### src/rtl/ticks_speed_window.sv
// Encoder speed measurement: tick delta per fixed window, 4-window running sum and stall detection.
// State table:
//   IDLE  | measurement off, window counter parked at 0
//   PRIME | first window after enable; only captures the reference tick count
//   RUN   | every terminal count publishes a delta and strobes Speed_Valid
module ticks_speed_window #(
  parameter int unsigned WINDOW_CYCLES = 50000,  // must be >= 2 so strobes never touch
  parameter int unsigned STALL_WINDOWS = 4
) (
  input  logic        CLK,
  input  logic        RST_1,
  input  logic        Enable,
  input  logic [8:0]  Ticks,
  output logic [8:0]  Speed,
  output logic        Speed_Valid,
  output logic [10:0] Speed_Avg,
  output logic        Avg_Ready,
  output logic        Stall
);

  localparam int unsigned CW = (WINDOW_CYCLES > 1) ? $clog2(WINDOW_CYCLES) : 1;
  localparam logic [CW-1:0] TC = CW'(WINDOW_CYCLES - 1);
  localparam logic [3:0] STALL_N = 4'(STALL_WINDOWS);

  typedef enum logic [1:0] {
    IDLE  = 2'd0,
    PRIME = 2'd1,
    RUN   = 2'd2
  } state_t;

  state_t          state_q;
  logic [CW-1:0]   cnt_q;
  logic [8:0]      prev_q;
  logic [2:0][8:0] hist_q;   // three previous deltas; the fourth entry is the incoming one
  logic [1:0]      fill_q;
  logic [3:0]      zrun_q;
  logic [8:0]      speed_q;
  logic            valid_q;
  logic [10:0]     avg_q;
  logic            ready_q;
  logic            stall_q;

  logic            tc;
  logic [8:0]      delta_d;
  logic [10:0]     sum_d;
  logic [3:0]      zrun_d;

  always_comb begin
    tc      = (cnt_q == TC);
    delta_d = Ticks - prev_q;
    sum_d   = {2'b00, delta_d} + {2'b00, hist_q[0]} + {2'b00, hist_q[1]} + {2'b00, hist_q[2]};
    zrun_d  = (zrun_q >= STALL_N) ? zrun_q : zrun_q + 4'd1;
  end

  always_ff @(posedge CLK) begin
    if (RST_1) begin
      state_q <= IDLE;
      cnt_q   <= '0;
      prev_q  <= '0;
      hist_q  <= '0;
      fill_q  <= '0;
      zrun_q  <= '0;
      speed_q <= '0;
      valid_q <= 1'b0;
      avg_q   <= '0;
      ready_q <= 1'b0;
      stall_q <= 1'b0;
    end else begin
      valid_q <= 1'b0;
      case (state_q)
        IDLE: begin
          cnt_q <= '0;
          if (Enable) state_q <= PRIME;
        end
        PRIME, RUN: begin
          if (!Enable) begin
            // Disable wins over a coincident terminal count; Speed, Speed_Avg and Stall hold.
            state_q <= IDLE;
            cnt_q   <= '0;
            hist_q  <= '0;
            fill_q  <= '0;
            zrun_q  <= '0;
            ready_q <= 1'b0;
          end else if (tc) begin
            cnt_q  <= '0;
            prev_q <= Ticks;
            if (state_q == PRIME) begin
              state_q <= RUN;
            end else begin
              speed_q <= delta_d;
              valid_q <= 1'b1;
              hist_q  <= {hist_q[1:0], delta_d};
              avg_q   <= sum_d;
              fill_q  <= (fill_q == 2'd3) ? fill_q : fill_q + 2'd1;
              ready_q <= (fill_q == 2'd3);
              if (delta_d == 9'd0) begin
                zrun_q  <= zrun_d;
                stall_q <= stall_q | (zrun_d >= STALL_N);
              end else begin
                zrun_q  <= '0;
                stall_q <= 1'b0;
              end
            end
          end else begin
            cnt_q <= cnt_q + 1'b1;
          end
        end
        default: state_q <= IDLE;
      endcase
    end
  end

  assign Speed       = speed_q;
  assign Speed_Valid = valid_q;
  assign Speed_Avg   = avg_q;
  assign Avg_Ready   = ready_q;
  assign Stall       = stall_q;

endmodule

### config.mk
export PLATFORM = ihp-sg13g2
export DESIGN_NAME = ticks_speed_window
export DESIGN_NICKNAME = d
export VERILOG_FILES = /design/src/rtl/ticks_speed_window.sv
export SDC_FILE = /design/constraint.sdc
export NUM_CORES = 1
export LEC_CHECK = 0
export BUFFER_PORTS_ARGS = -buffer_cell sg13g2_buf_4
export CAP_MARGIN = 20
export CORE_MARGIN = 18
export CORE_UTILIZATION = 42
export DETAILED_ROUTE_END_ITERATION = 8
export HOLD_SLACK_MARGIN = 0.03
export MAX_ROUTING_LAYER = Metal4
export PLACE_DENSITY = 0.65
export RECOVER_POWER = 25
export SLEW_MARGIN = 10
export SYNTH_ARGS = -nofsm -noshare
export SYNTH_HDL_FRONTEND = slang
export SYNTH_SLANG_ARGS = --single-unit
### constraint.sdc
create_clock -name CLK -period 3.3 [get_ports CLK]
set_clock_uncertainty 0.15 [all_clocks]
set_input_delay 0.66 -clock CLK [delete_from_list [all_inputs] [get_ports CLK]]
set_output_delay 0.66 -clock CLK [all_outputs]
set_load 0.005 [all_outputs]
==> flow_metrics.py, run 1 <==
metrics = {
    "clocking": {
        "cts_hold_buf": 0,
        "cts_made_buffers": 17,
        "cts_root_buffer": "buf_8",
        "htreeDepth": 4,
        "clock_sinks": 83,
        "clk_path_buf_depth": 2,
        "cts_resized": 0,
        "cts_tree": "done",
        "clk_pin_slew_worst_paths_ns": 0.03,
        "clock_latency_ns": 0.31,
        "postCtsSetupRepairBufs": 0,
    },
    "job": {
        "cap_violations": 0,
    },
    "synthesis": {
        "synth_seq_cells": 83,
        "synth_cell_types": 32,
        "netlist_instances": 717,
        "postSynthAreaPerCell_sq_um": 13.9,
        "synth-seq-area-share": 0.408,
        "ys_warn_count": 1,
        "syn_area_sq_um": 9970,
    },
    "routing": {
        "vias": 5031,
        "ant_nets": 0,
        "vias_per_cell": 5.94,
        "wl_per_cell_um": 22.1,
        "dr.pass1.iters": 5,
        "routed_wl_mm": 18.7,
        "drc": 0,
        "drt_iter0_drc": 367,
    },
    "setup_path": {
        "end_kind": "register",
        "r2r_setup_slack_ns": 0.54,
        "required_ns": 3.33,
        "reg2reg_depth": 13,
        "critPathLaunchType": "primary input",
        "timing.rr.end": "Speed_Avg[10]",
        "path_class": "in2reg",
        "endpoint": "Speed_Avg[10]",
        "crit_start": "Ticks[1]",
        "critPathArrivalTime_ns": 2.96,
        "crit_fanout": 6,
        "r2r-start": "prev_q[1]",
    },
    "power": {
        "switchingPower_mw": 0.406,
        "seqPwrFrac": 0.538,
        "p_int_mw": 2.13,
        "p_comb_frac": 0.037,
        "swShare": 0.160,
        "ir_drop_v": 0.00953,
        "p_leak_nw": 764,
        "total_power_mw": 2.54,
        "pwr-share-clk": 0.426,
        "p_per_area_nw_per_um2": 217,
    },
    "hold_path": {
        "hold_path_depth": 2,
        "hold_class": "reg2reg",
    },
    "sta": {
        "slew-limit-headroom": 0.822,
        "finalSetupTns_ns": 0,
        "max_freq_ghz": 0.342,
        "min_period_ns": 2.93,
        "hold_ws_ns": 0.140,
        "slew_viol_final": 0,
        "rsz0062_at_grt": "false",
        "worst_pin_slew_ns": 0.446,
        "drv_fanout": 1,
        "finalSetupViolations": 0,
        "finalHoldViolCount": 0,
        "final.period_utilization": 0.887,
    },
    "global_routing": {
        "antenna_found_initial": 0,
        "grt-ovfl-total": 0,
        "grt_max_degree": 17,
        "grt_pass1_vias": 5024,
        "track_usage": 0.101,
        "grt_pass1_wl_mm": 30.5,
    },
    "floorplanning": {
        "die_area_sq_um": 36100,
        "ios": 35,
        "rows": 40,
        "coreArea_sq_um": 23200,
        "fp.dieW_um": 190,
        "start_util": 0.429,
        "die-height_um": 190,
        "nWellTaps": 0,
    },
    "status": {
        "run_status": "finished, violations left",
        "violations": "max-fanout violations",
    },
    "cells_and_area": {
        "antenna_cells": 0,
        "nFillCells": 1400,
        "finalNetCount": 848,
        "area_growth_pct": 17.4,
        "drive_gt1_frac": 0.0437,
        "multiInputGateArea_sq_um": 5250,
        "finalNonFillerCells": 847,
        "seq_area_sq_um": 4070,
    },
    "place": {
        "place.gp.congestion": 0.592,
        "dp_cells": 817,
        "portBuffers": 34,
        "dp_hpwl_mm": 14.7,
    },
}
power groups by stage:
stage	sequential (mW)	clock [mW]	combinational, mW
floorplan	1.38	0	0.0659
global placement	1.38	0	0.0895
detailed placement	1.38	0	0.0915
CTS	1.36	1.11	0.0920
global route	1.36	1.16	0.105
finish	1.36	1.08	0.0929
critical path, cell delays in order:
cell      delay, ns
buf_4          0.09
xnor2_1        0.14
xnor2_1        0.28
nand2_1        0.18
a22oi_1        0.25
o21ai_1        0.09
a21oi_1        0.13
nand2_1        0.17
a221oi_1       0.19
nand4_1        0.16
a221oi_1       0.28
a21oi_2        0.13
o21ai_1        0.11
nor2b_1        0.11
through the flow:
step	cell area, sq um	setup WS [ns]	util
after floorplan	10600	0.546	-
after global placement	10900	0.273	0.469
after detailed placement	10900	0.137	0.469
after CTS	11700	0.430	0.504
after global routing	11700	0.0918	0.504
final	11700	0.373	0.504
area by class of cell:
| cell class | instances | share of cell area |
|---|---|---|
| tie | 83 | 0.0515 |
| clock inverter | 13 | 0.00605 |
| inverter | 41 | 0.0191 |
| multi-input combinational | 541 | 0.449 |
| timing repair buffer | 69 | 0.0632 |
| sequential | 83 | 0.347 |
| clock buffer | 17 | 0.0640 |
cells in the mapped netlist (all sizes together):
library cell	n	area, sq um
a21oi	67	619
or2	9	83.5
mux2	2	36.3
nand3	25	227
xor2	19	276
nor4	7	76.2
buf	51	421
nand2	93	679
or3	3	38.1
and4	4	58.1
nor3	13	118
a22oi	33	358
o21ai	41	372
a221oi	11	160
nand2b	20	181
dfrbpq	83	4070
nor2	76	552
tiehi	1	7.26
xnor2	45	653
inv	41	223
and3	5	63.5
nand3b	6	76.2
a21o	6	76.2
nand4	19	207
and2	20	181
nor2b	17	161
cells in the final DEF (no fill, tap or decap):
cell | synthesis | final
nand4_1 | 19 | 19
a21oi_2 | 2 | 2
nor2_1 | 76 | 76
and4_1 | 4 | 4
and2_1 | 20 | 20
nor2b_1 | 15 | 15
tiehi | 1 | 83
buf_4 | 6 | 14
or3_1 | 3 | 3
nor2b_2 | 2 | 2
nand2_2 | 1 | 1
nand2b_1 | 20 | 20
o21ai_1 | 41 | 41
a21o_1 | 6 | 6
or2_2 | 1 | 1
xor2_1 | 19 | 19
dfrbpq_1 | 83 | 83
nor4_1 | 7 | 7
dlygate4sd2_1 | 0 | 19
buf_8 | 0 | 1
inv_1 | 41 | 54
buf_16 | 0 | 16
and3_1 | 5 | 5
a221oi_1 | 11 | 11
a21oi_1 | 65 | 65
nor3_1 | 13 | 13
mux2_1 | 2 | 2
buf_1 | 41 | 36
nand3_1 | 25 | 25
nand3b_1 | 6 | 6
a22oi_1 | 33 | 33
or2_1 | 8 | 8
xnor2_1 | 45 | 45
nand2_1 | 92 | 92
flip-flops by register name, summed over array words and instances, names as in the netlist:
signal	flops
Speed	9
prev_q	9
Speed_Avg	11
Stall	1
Avg_Ready	1
hist_q	27
Speed_Valid	1
cnt_q	16
zrun_q	4
fill_q	2
state_q	2
cells by family (layout without fill, tap and decap cells):
kind of cell           Yosys count  count (layout)  synth area share
buffers and inverters           92             140            0.0646
other                            1              83          0.000728
AO/OA/AOI/OAI                  158             158             0.159
multiplexers                     2               2           0.00364
AND/OR/NAND/NOR                317             317             0.271
flip-flops                      83              83             0.408
XOR/XNOR                        64              64            0.0932
per-layer routing:
layer,vias up,track usage,wire length [um]
Metal1,2652,-,-
Metal3,132,0.120,8580
Metal2,2247,0.177,9540
Metal4,0,0.00111,628
Metal5,-,-,0
worst min-delay path by stage:
| stage | slack, ns | start | to |
|---|---|---|---|
| 4_1_cts | 0.15 | zrun_q[3] | zrun_q[3] |
| 3_3_place_gp | 0.13 | zrun_q[3] | zrun_q[3] |
| 6_report | 0.14 | Speed_Avg[8] | Speed_Avg[8] |
| 5_1_grt | 0.15 | Speed[6] | Speed[6] |
| 3_5_place_dp | 0.14 | Speed[6] | Speed[6] |
| 2_1_floorplan | 0.12 | zrun_q[3] | zrun_q[3] |
Power figures use the tool's default switching activity.
==> run 2, diff against run 1 <==
CORE_UTILIZATION = 50   (was 42)
PLACE_DENSITY = 0.75   (was 0.65)
==> flow_metrics.py, run 2 (synthesized netlist as in run 1, its figures left out) <==
metrics = {
    "status": {
        "run_status": "finished, violations left",
        "violations": "max-fanout violations",
    },
    "power": {
        "ir_drop_v": 0.00616,
        "total_power_mw": 2.53,
        "p_leak_nw": 553,
        "p_per_area_nw_per_um2": 217,
    },
    "clocking": {
        "clk_pin_slew_worst_paths_ns": 0.03,
        "cts_hold_buf": 0,
        "cts_root_buffer": "buf_8",
        "clk_path_buf_depth": 2,
        "cts_tree": "done",
        "cts_resized": 0,
        "cts_made_buffers": 17,
        "htreeDepth": 4,
        "postCtsSetupRepairBufs": 0,
        "clock_latency_ns": 0.30,
        "clock_sinks": 83,
    },
    "sta": {
        "rsz0062_at_grt": "false",
        "hold_ws_ns": 0.134,
        "setup_ws_ns": 0.419,
        "max_freq_ghz": 0.347,
        "final.period_utilization": 0.873,
        "slew_viol_final": 0,
        "slew-limit-headroom": 0.845,
        "finalSetupTns_ns": 0,
        "worst_pin_slew_ns": 0.388,
        "min_period_ns": 2.88,
        "finalHoldViolCount": 0,
        "drv_fanout": 1,
        "finalSetupViolations": 0,
    },
    "cells_and_area": {
        "final_core_util": 0.593,
        "area_growth_pct": 17.0,
        "largest_reg_flops": 27,
        "antenna_cells": 0,
        "drive_gt1_frac": 0.0403,
        "finalNetCount": 844,
        "finalNonFillerCells": 843,
        "top_register": "hist_q",
        "mostFrequentLayoutCell": "nand2_1",
        "final_area_sq_um": 11700,
        "layout_common_cells": "nand2_1, dfrbpq_1, tiehi",
    },
    "routing": {
        "wl_metal4_um": 694,
        "drc": 0,
        "top_layer": "Metal4",
        "metal3WireLength_mm": 7.90,
        "routed_wl_mm": 17.8,
        "wl_metal2_mm": 9.25,
        "drt_iter0_drc": 265,
        "dr.pass1.iters": 4,
        "ant_nets": 0,
        "vias": 4930,
        "vias_per_cell": 5.85,
        "wl_per_cell_um": 21.2,
    },
    "setup_path": {
        "crit_start": "Ticks[1]",
        "end_kind": "register",
        "r2r_setup_slack_ns": 0.59,
        "critPathArrivalTime_ns": 2.91,
        "crit_fanout": 6,
        "path_class": "in2reg",
        "timing.rr.end": "Speed_Avg[10]",
        "required_ns": 3.33,
        "r2r-start": "prev_q[1]",
        "critPathLaunchType": "primary input",
        "reg2reg_depth": 13,
    },
    "floorplanning": {
        "ios": 35,
        "start_util": 0.507,
        "fp.dieW_um": 177,
        "coreArea_sq_um": 19700,
        "nWellTaps": 0,
        "die_area_sq_um": 31400,
        "rows": 37,
        "die-height_um": 177,
    },
    "place": {
        "placed_area_sq_um": 10900,
        "dp_hpwl_mm": 13.9,
        "place.gp.congestion": 0.591,
        "portBuffers": 34,
        "preCtsSetupSlack_ns": 0.160,
        "dp_cells": 813,
    },
    "global_routing": {
        "track_usage": 0.111,
        "grt_pass1_wl_mm": 29.2,
        "antenna_found_initial": 0,
        "grt_pass1_vias": 4933,
        "grt_max_degree": 17,
        "grt-ovfl-total": 0,
    },
    "hold_path": {
        "hold_class": "reg2reg",
        "min_from": "zrun_q[3]",
        "hold_end": "zrun_q[3]",
        "hold_path_depth": 1,
    },
    "job": {
        "cap_violations": 0,
    },
}
-- run 2: where the power goes --
part,internal [mW],switching (mW)
Combinational,0.0296,0.0616
Sequential,1.36,0.00156
Clock,0.737,0.335
-- run 2: worst max-delay path: stages --
cell and delay (ns):
buf_4 0.08, xnor2_1 0.12, xnor2_1 0.27, nand2_1 0.19
a22oi_1 0.25, o21ai_1 0.09, a21oi_1 0.14, nand2_1 0.18
a221oi_1 0.18, nand4_1 0.15, a221oi_1 0.27, a21oi_2 0.13
o21ai_1 0.11, nor2b_1 0.10
-- run 2: worst max-delay path by stage --
| stage | end | cells past startpoint | slack [ns] |
|---|---|---|---|
| after floorplan | Speed_Avg[10] | 14 | 0.55 |
| after global placement | Speed_Avg[10] | 14 | 0.21 |
| after detailed placement | Speed_Avg[10] | 14 | 0.16 |
| after CTS | Speed_Avg[10] | 14 | 0.48 |
| after global routing | Speed_Avg[10] | 14 | 0.18 |
| final | Speed_Avg[10] | 14 | 0.42 |
-- run 2: area by class of cell --
type,instances,area (sq um)
clock buffer,17,749
clock inverter,13,70.8
fill,1084,8000
inverter,41,223
multi-input combinational,541,5250
sequential,83,4070
tie,83,602
timing repair buffer,65,704
-- run 2: metal layers --
layer | vias to the layer above | track usage
Metal1 | 2646 | -
Metal2 | 2182 | 0.197
Metal3 | 102 | 0.128
Metal4 | 0 | 0.00377
Metal5 | - | -
==> run 3, diff against run 2 <==
==> constraint.sdc (replaced) <==
create_clock -name CLK -period 3.3 [get_ports CLK]
set_clock_uncertainty 0.15 [all_clocks]
set_input_delay 0.66 -clock CLK [delete_from_list [all_inputs] [get_ports CLK]]
set_output_delay 0.66 -clock CLK [all_outputs]
set_load 0.01 [all_outputs]
==> flow_metrics.py, run 3 (synthesized netlist as in run 1, its figures left out) <==
metrics = {
    "status": {
        "run_status": "finished, violations left",
        "violations": "max-fanout violations",
    },
    "sta": {
        "finalHoldViolCount": 0,
        "min_period_ns": 2.90,
        "finalSetupViolations": 0,
        "final.period_utilization": 0.877,
        "rsz0062_at_grt": "false",
        "drv_fanout": 1,
        "worst_pin_slew_ns": 0.389,
        "slew_viol_final": 0,
        "slew-limit-headroom": 0.845,
        "max_freq_ghz": 0.345,
        "finalSetupTns_ns": 0,
        "hold_ws_ns": 0.134,
    },
    "global_routing": {
        "antenna_found_initial": 0,
        "track_usage": 0.111,
        "grt_pass1_wl_mm": 29.2,
        "grt_max_degree": 17,
        "grt-ovfl-total": 0,
        "grt_pass1_vias": 4933,
    },
    "cells_and_area": {
        "drive_gt1_frac": 0.0403,
        "mostFrequentLayoutCell": "nand2_1",
        "nFillCells": 1095,
        "finalNetCount": 844,
        "antenna_cells": 0,
        "layout_common_cells": "nand2_1, dfrbpq_1, tiehi",
        "area_growth_pct": 16.2,
        "largest_reg_flops": 27,
        "top_register": "hist_q",
    },
    "floorplanning": {
        "nWellTaps": 0,
        "rows": 37,
        "fp.dieW_um": 177,
        "ios": 35,
        "die-height_um": 177,
        "coreArea_sq_um": 19700,
        "start_util": 0.507,
        "die_area_sq_um": 31400,
    },
    "clocking": {
        "clock_latency_ns": 0.30,
        "clk_pin_slew_worst_paths_ns": 0.03,
        "clk_path_buf_depth": 2,
        "cts_root_buffer": "buf_8",
        "cts_tree": "done",
        "clock_sinks": 83,
        "cts_made_buffers": 17,
        "cts_resized": 0,
        "cts_hold_buf": 0,
        "htreeDepth": 4,
        "postCtsSetupRepairBufs": 0,
    },
    "hold_path": {
        "hold_path_depth": 1,
        "hold_class": "reg2reg",
    },
    "setup_path": {
        "slowest_delay_ns": 0.28,
        "required_ns": 3.33,
        "end_kind": "register",
        "crit_fanout": 6,
        "path_class": "in2reg",
        "critPathArrivalTime_ns": 2.92,
        "reg2reg_depth": 13,
        "worstPathCellList": "buf_4 > xnor2_1 > xnor2_1 > nand2_1 > a22oi_1 > o21ai_1 > a21oi_1 > nand2_1 > a221oi_1 > nand4_1 > a221oi_1 > a21oi_2 > o21ai_1 > nor2b_1",
        "critPathLaunchType": "primary input",
        "critPathSlowestCell": "a221oi_1",
    },
    "routing": {
        "wl_metal2_mm": 9.35,
        "ant_nets": 0,
        "drc": 0,
        "drt_iter0_drc": 230,
        "wl_metal4_um": 611,
        "vias": 4944,
        "vias_per_cell": 5.86,
        "wl_per_cell_um": 21.2,
        "dr.pass1.iters": 4,
        "metal3WireLength_mm": 7.93,
        "routed_wl_mm": 17.9,
    },
    "power": {
        "p_per_area_nw_per_um2": 218,
        "ir_drop_v": 0.00616,
        "p_leak_nw": 557,
    },
    "place": {
        "place.gp.congestion": 0.591,
        "dp_hpwl_mm": 13.9,
        "portBuffers": 34,
    },
    "job": {
        "cap_violations": 0,
    },
}
run 3: area by class of cell:
type / instances / area [sq um] / area share
timing repair buffer: 65 / 617 / 0.0533
sequential: 83 / 4070 / 0.351
tie: 83 / 602 / 0.0520
multi-input combinational: 541 / 5250 / 0.454
clock inverter: 13 / 70.8 / 0.00611
inverter: 41 / 223 / 0.0193
clock buffer: 17 / 749 / 0.0647
run 3: worst paths after layout:
kind	from	to	slack (ns)
setup / recovery	Ticks[1]	Speed_Avg[10]	0.40
setup reg to reg	prev_q[1]	Speed_Avg[10]	0.57
hold / removal	zrun_q[3]	zrun_q[3]	0.13
hold reg to reg	zrun_q[3]	zrun_q[3]	0.13
run 3: routing by layer:
layer	share of wire	track usage	up-vias
Metal3	0.44	0.128	96
Metal2	0.52	0.197	2203
Metal5	0	-	-
Metal1	-	-	2645
Metal4	0.034	0.00377	0
run 3: through the flow:
step	std cells	utilization	setup slack [ns]	power, mW	instance area [sq um]
after global routing	843	0.589	0.175	2.60	11600
after CTS	843	0.594	0.480	2.55	11700
after floorplan	799	-	0.546	1.44	10600
after detailed placement	813	0.552	0.160	1.47	10900
after global placement	813	0.552	0.212	1.47	10900
final	843	0.589	0.405	2.53	11600
run 3: report_power, final:
group          switching, mW  internal (mW)
Sequential           0.00155           1.36
Clock                  0.335          0.737
Combinational         0.0617         0.0296
Total                  0.398           2.13
run 3: worst max-delay path, delay by kind of cell:
kind / cells / cell delay, ns
xor+xnor: 2 / 0.39
buf+inv: 1 / 0.08
simple gates: 4 / 0.62
compound gates: 7 / 1.17
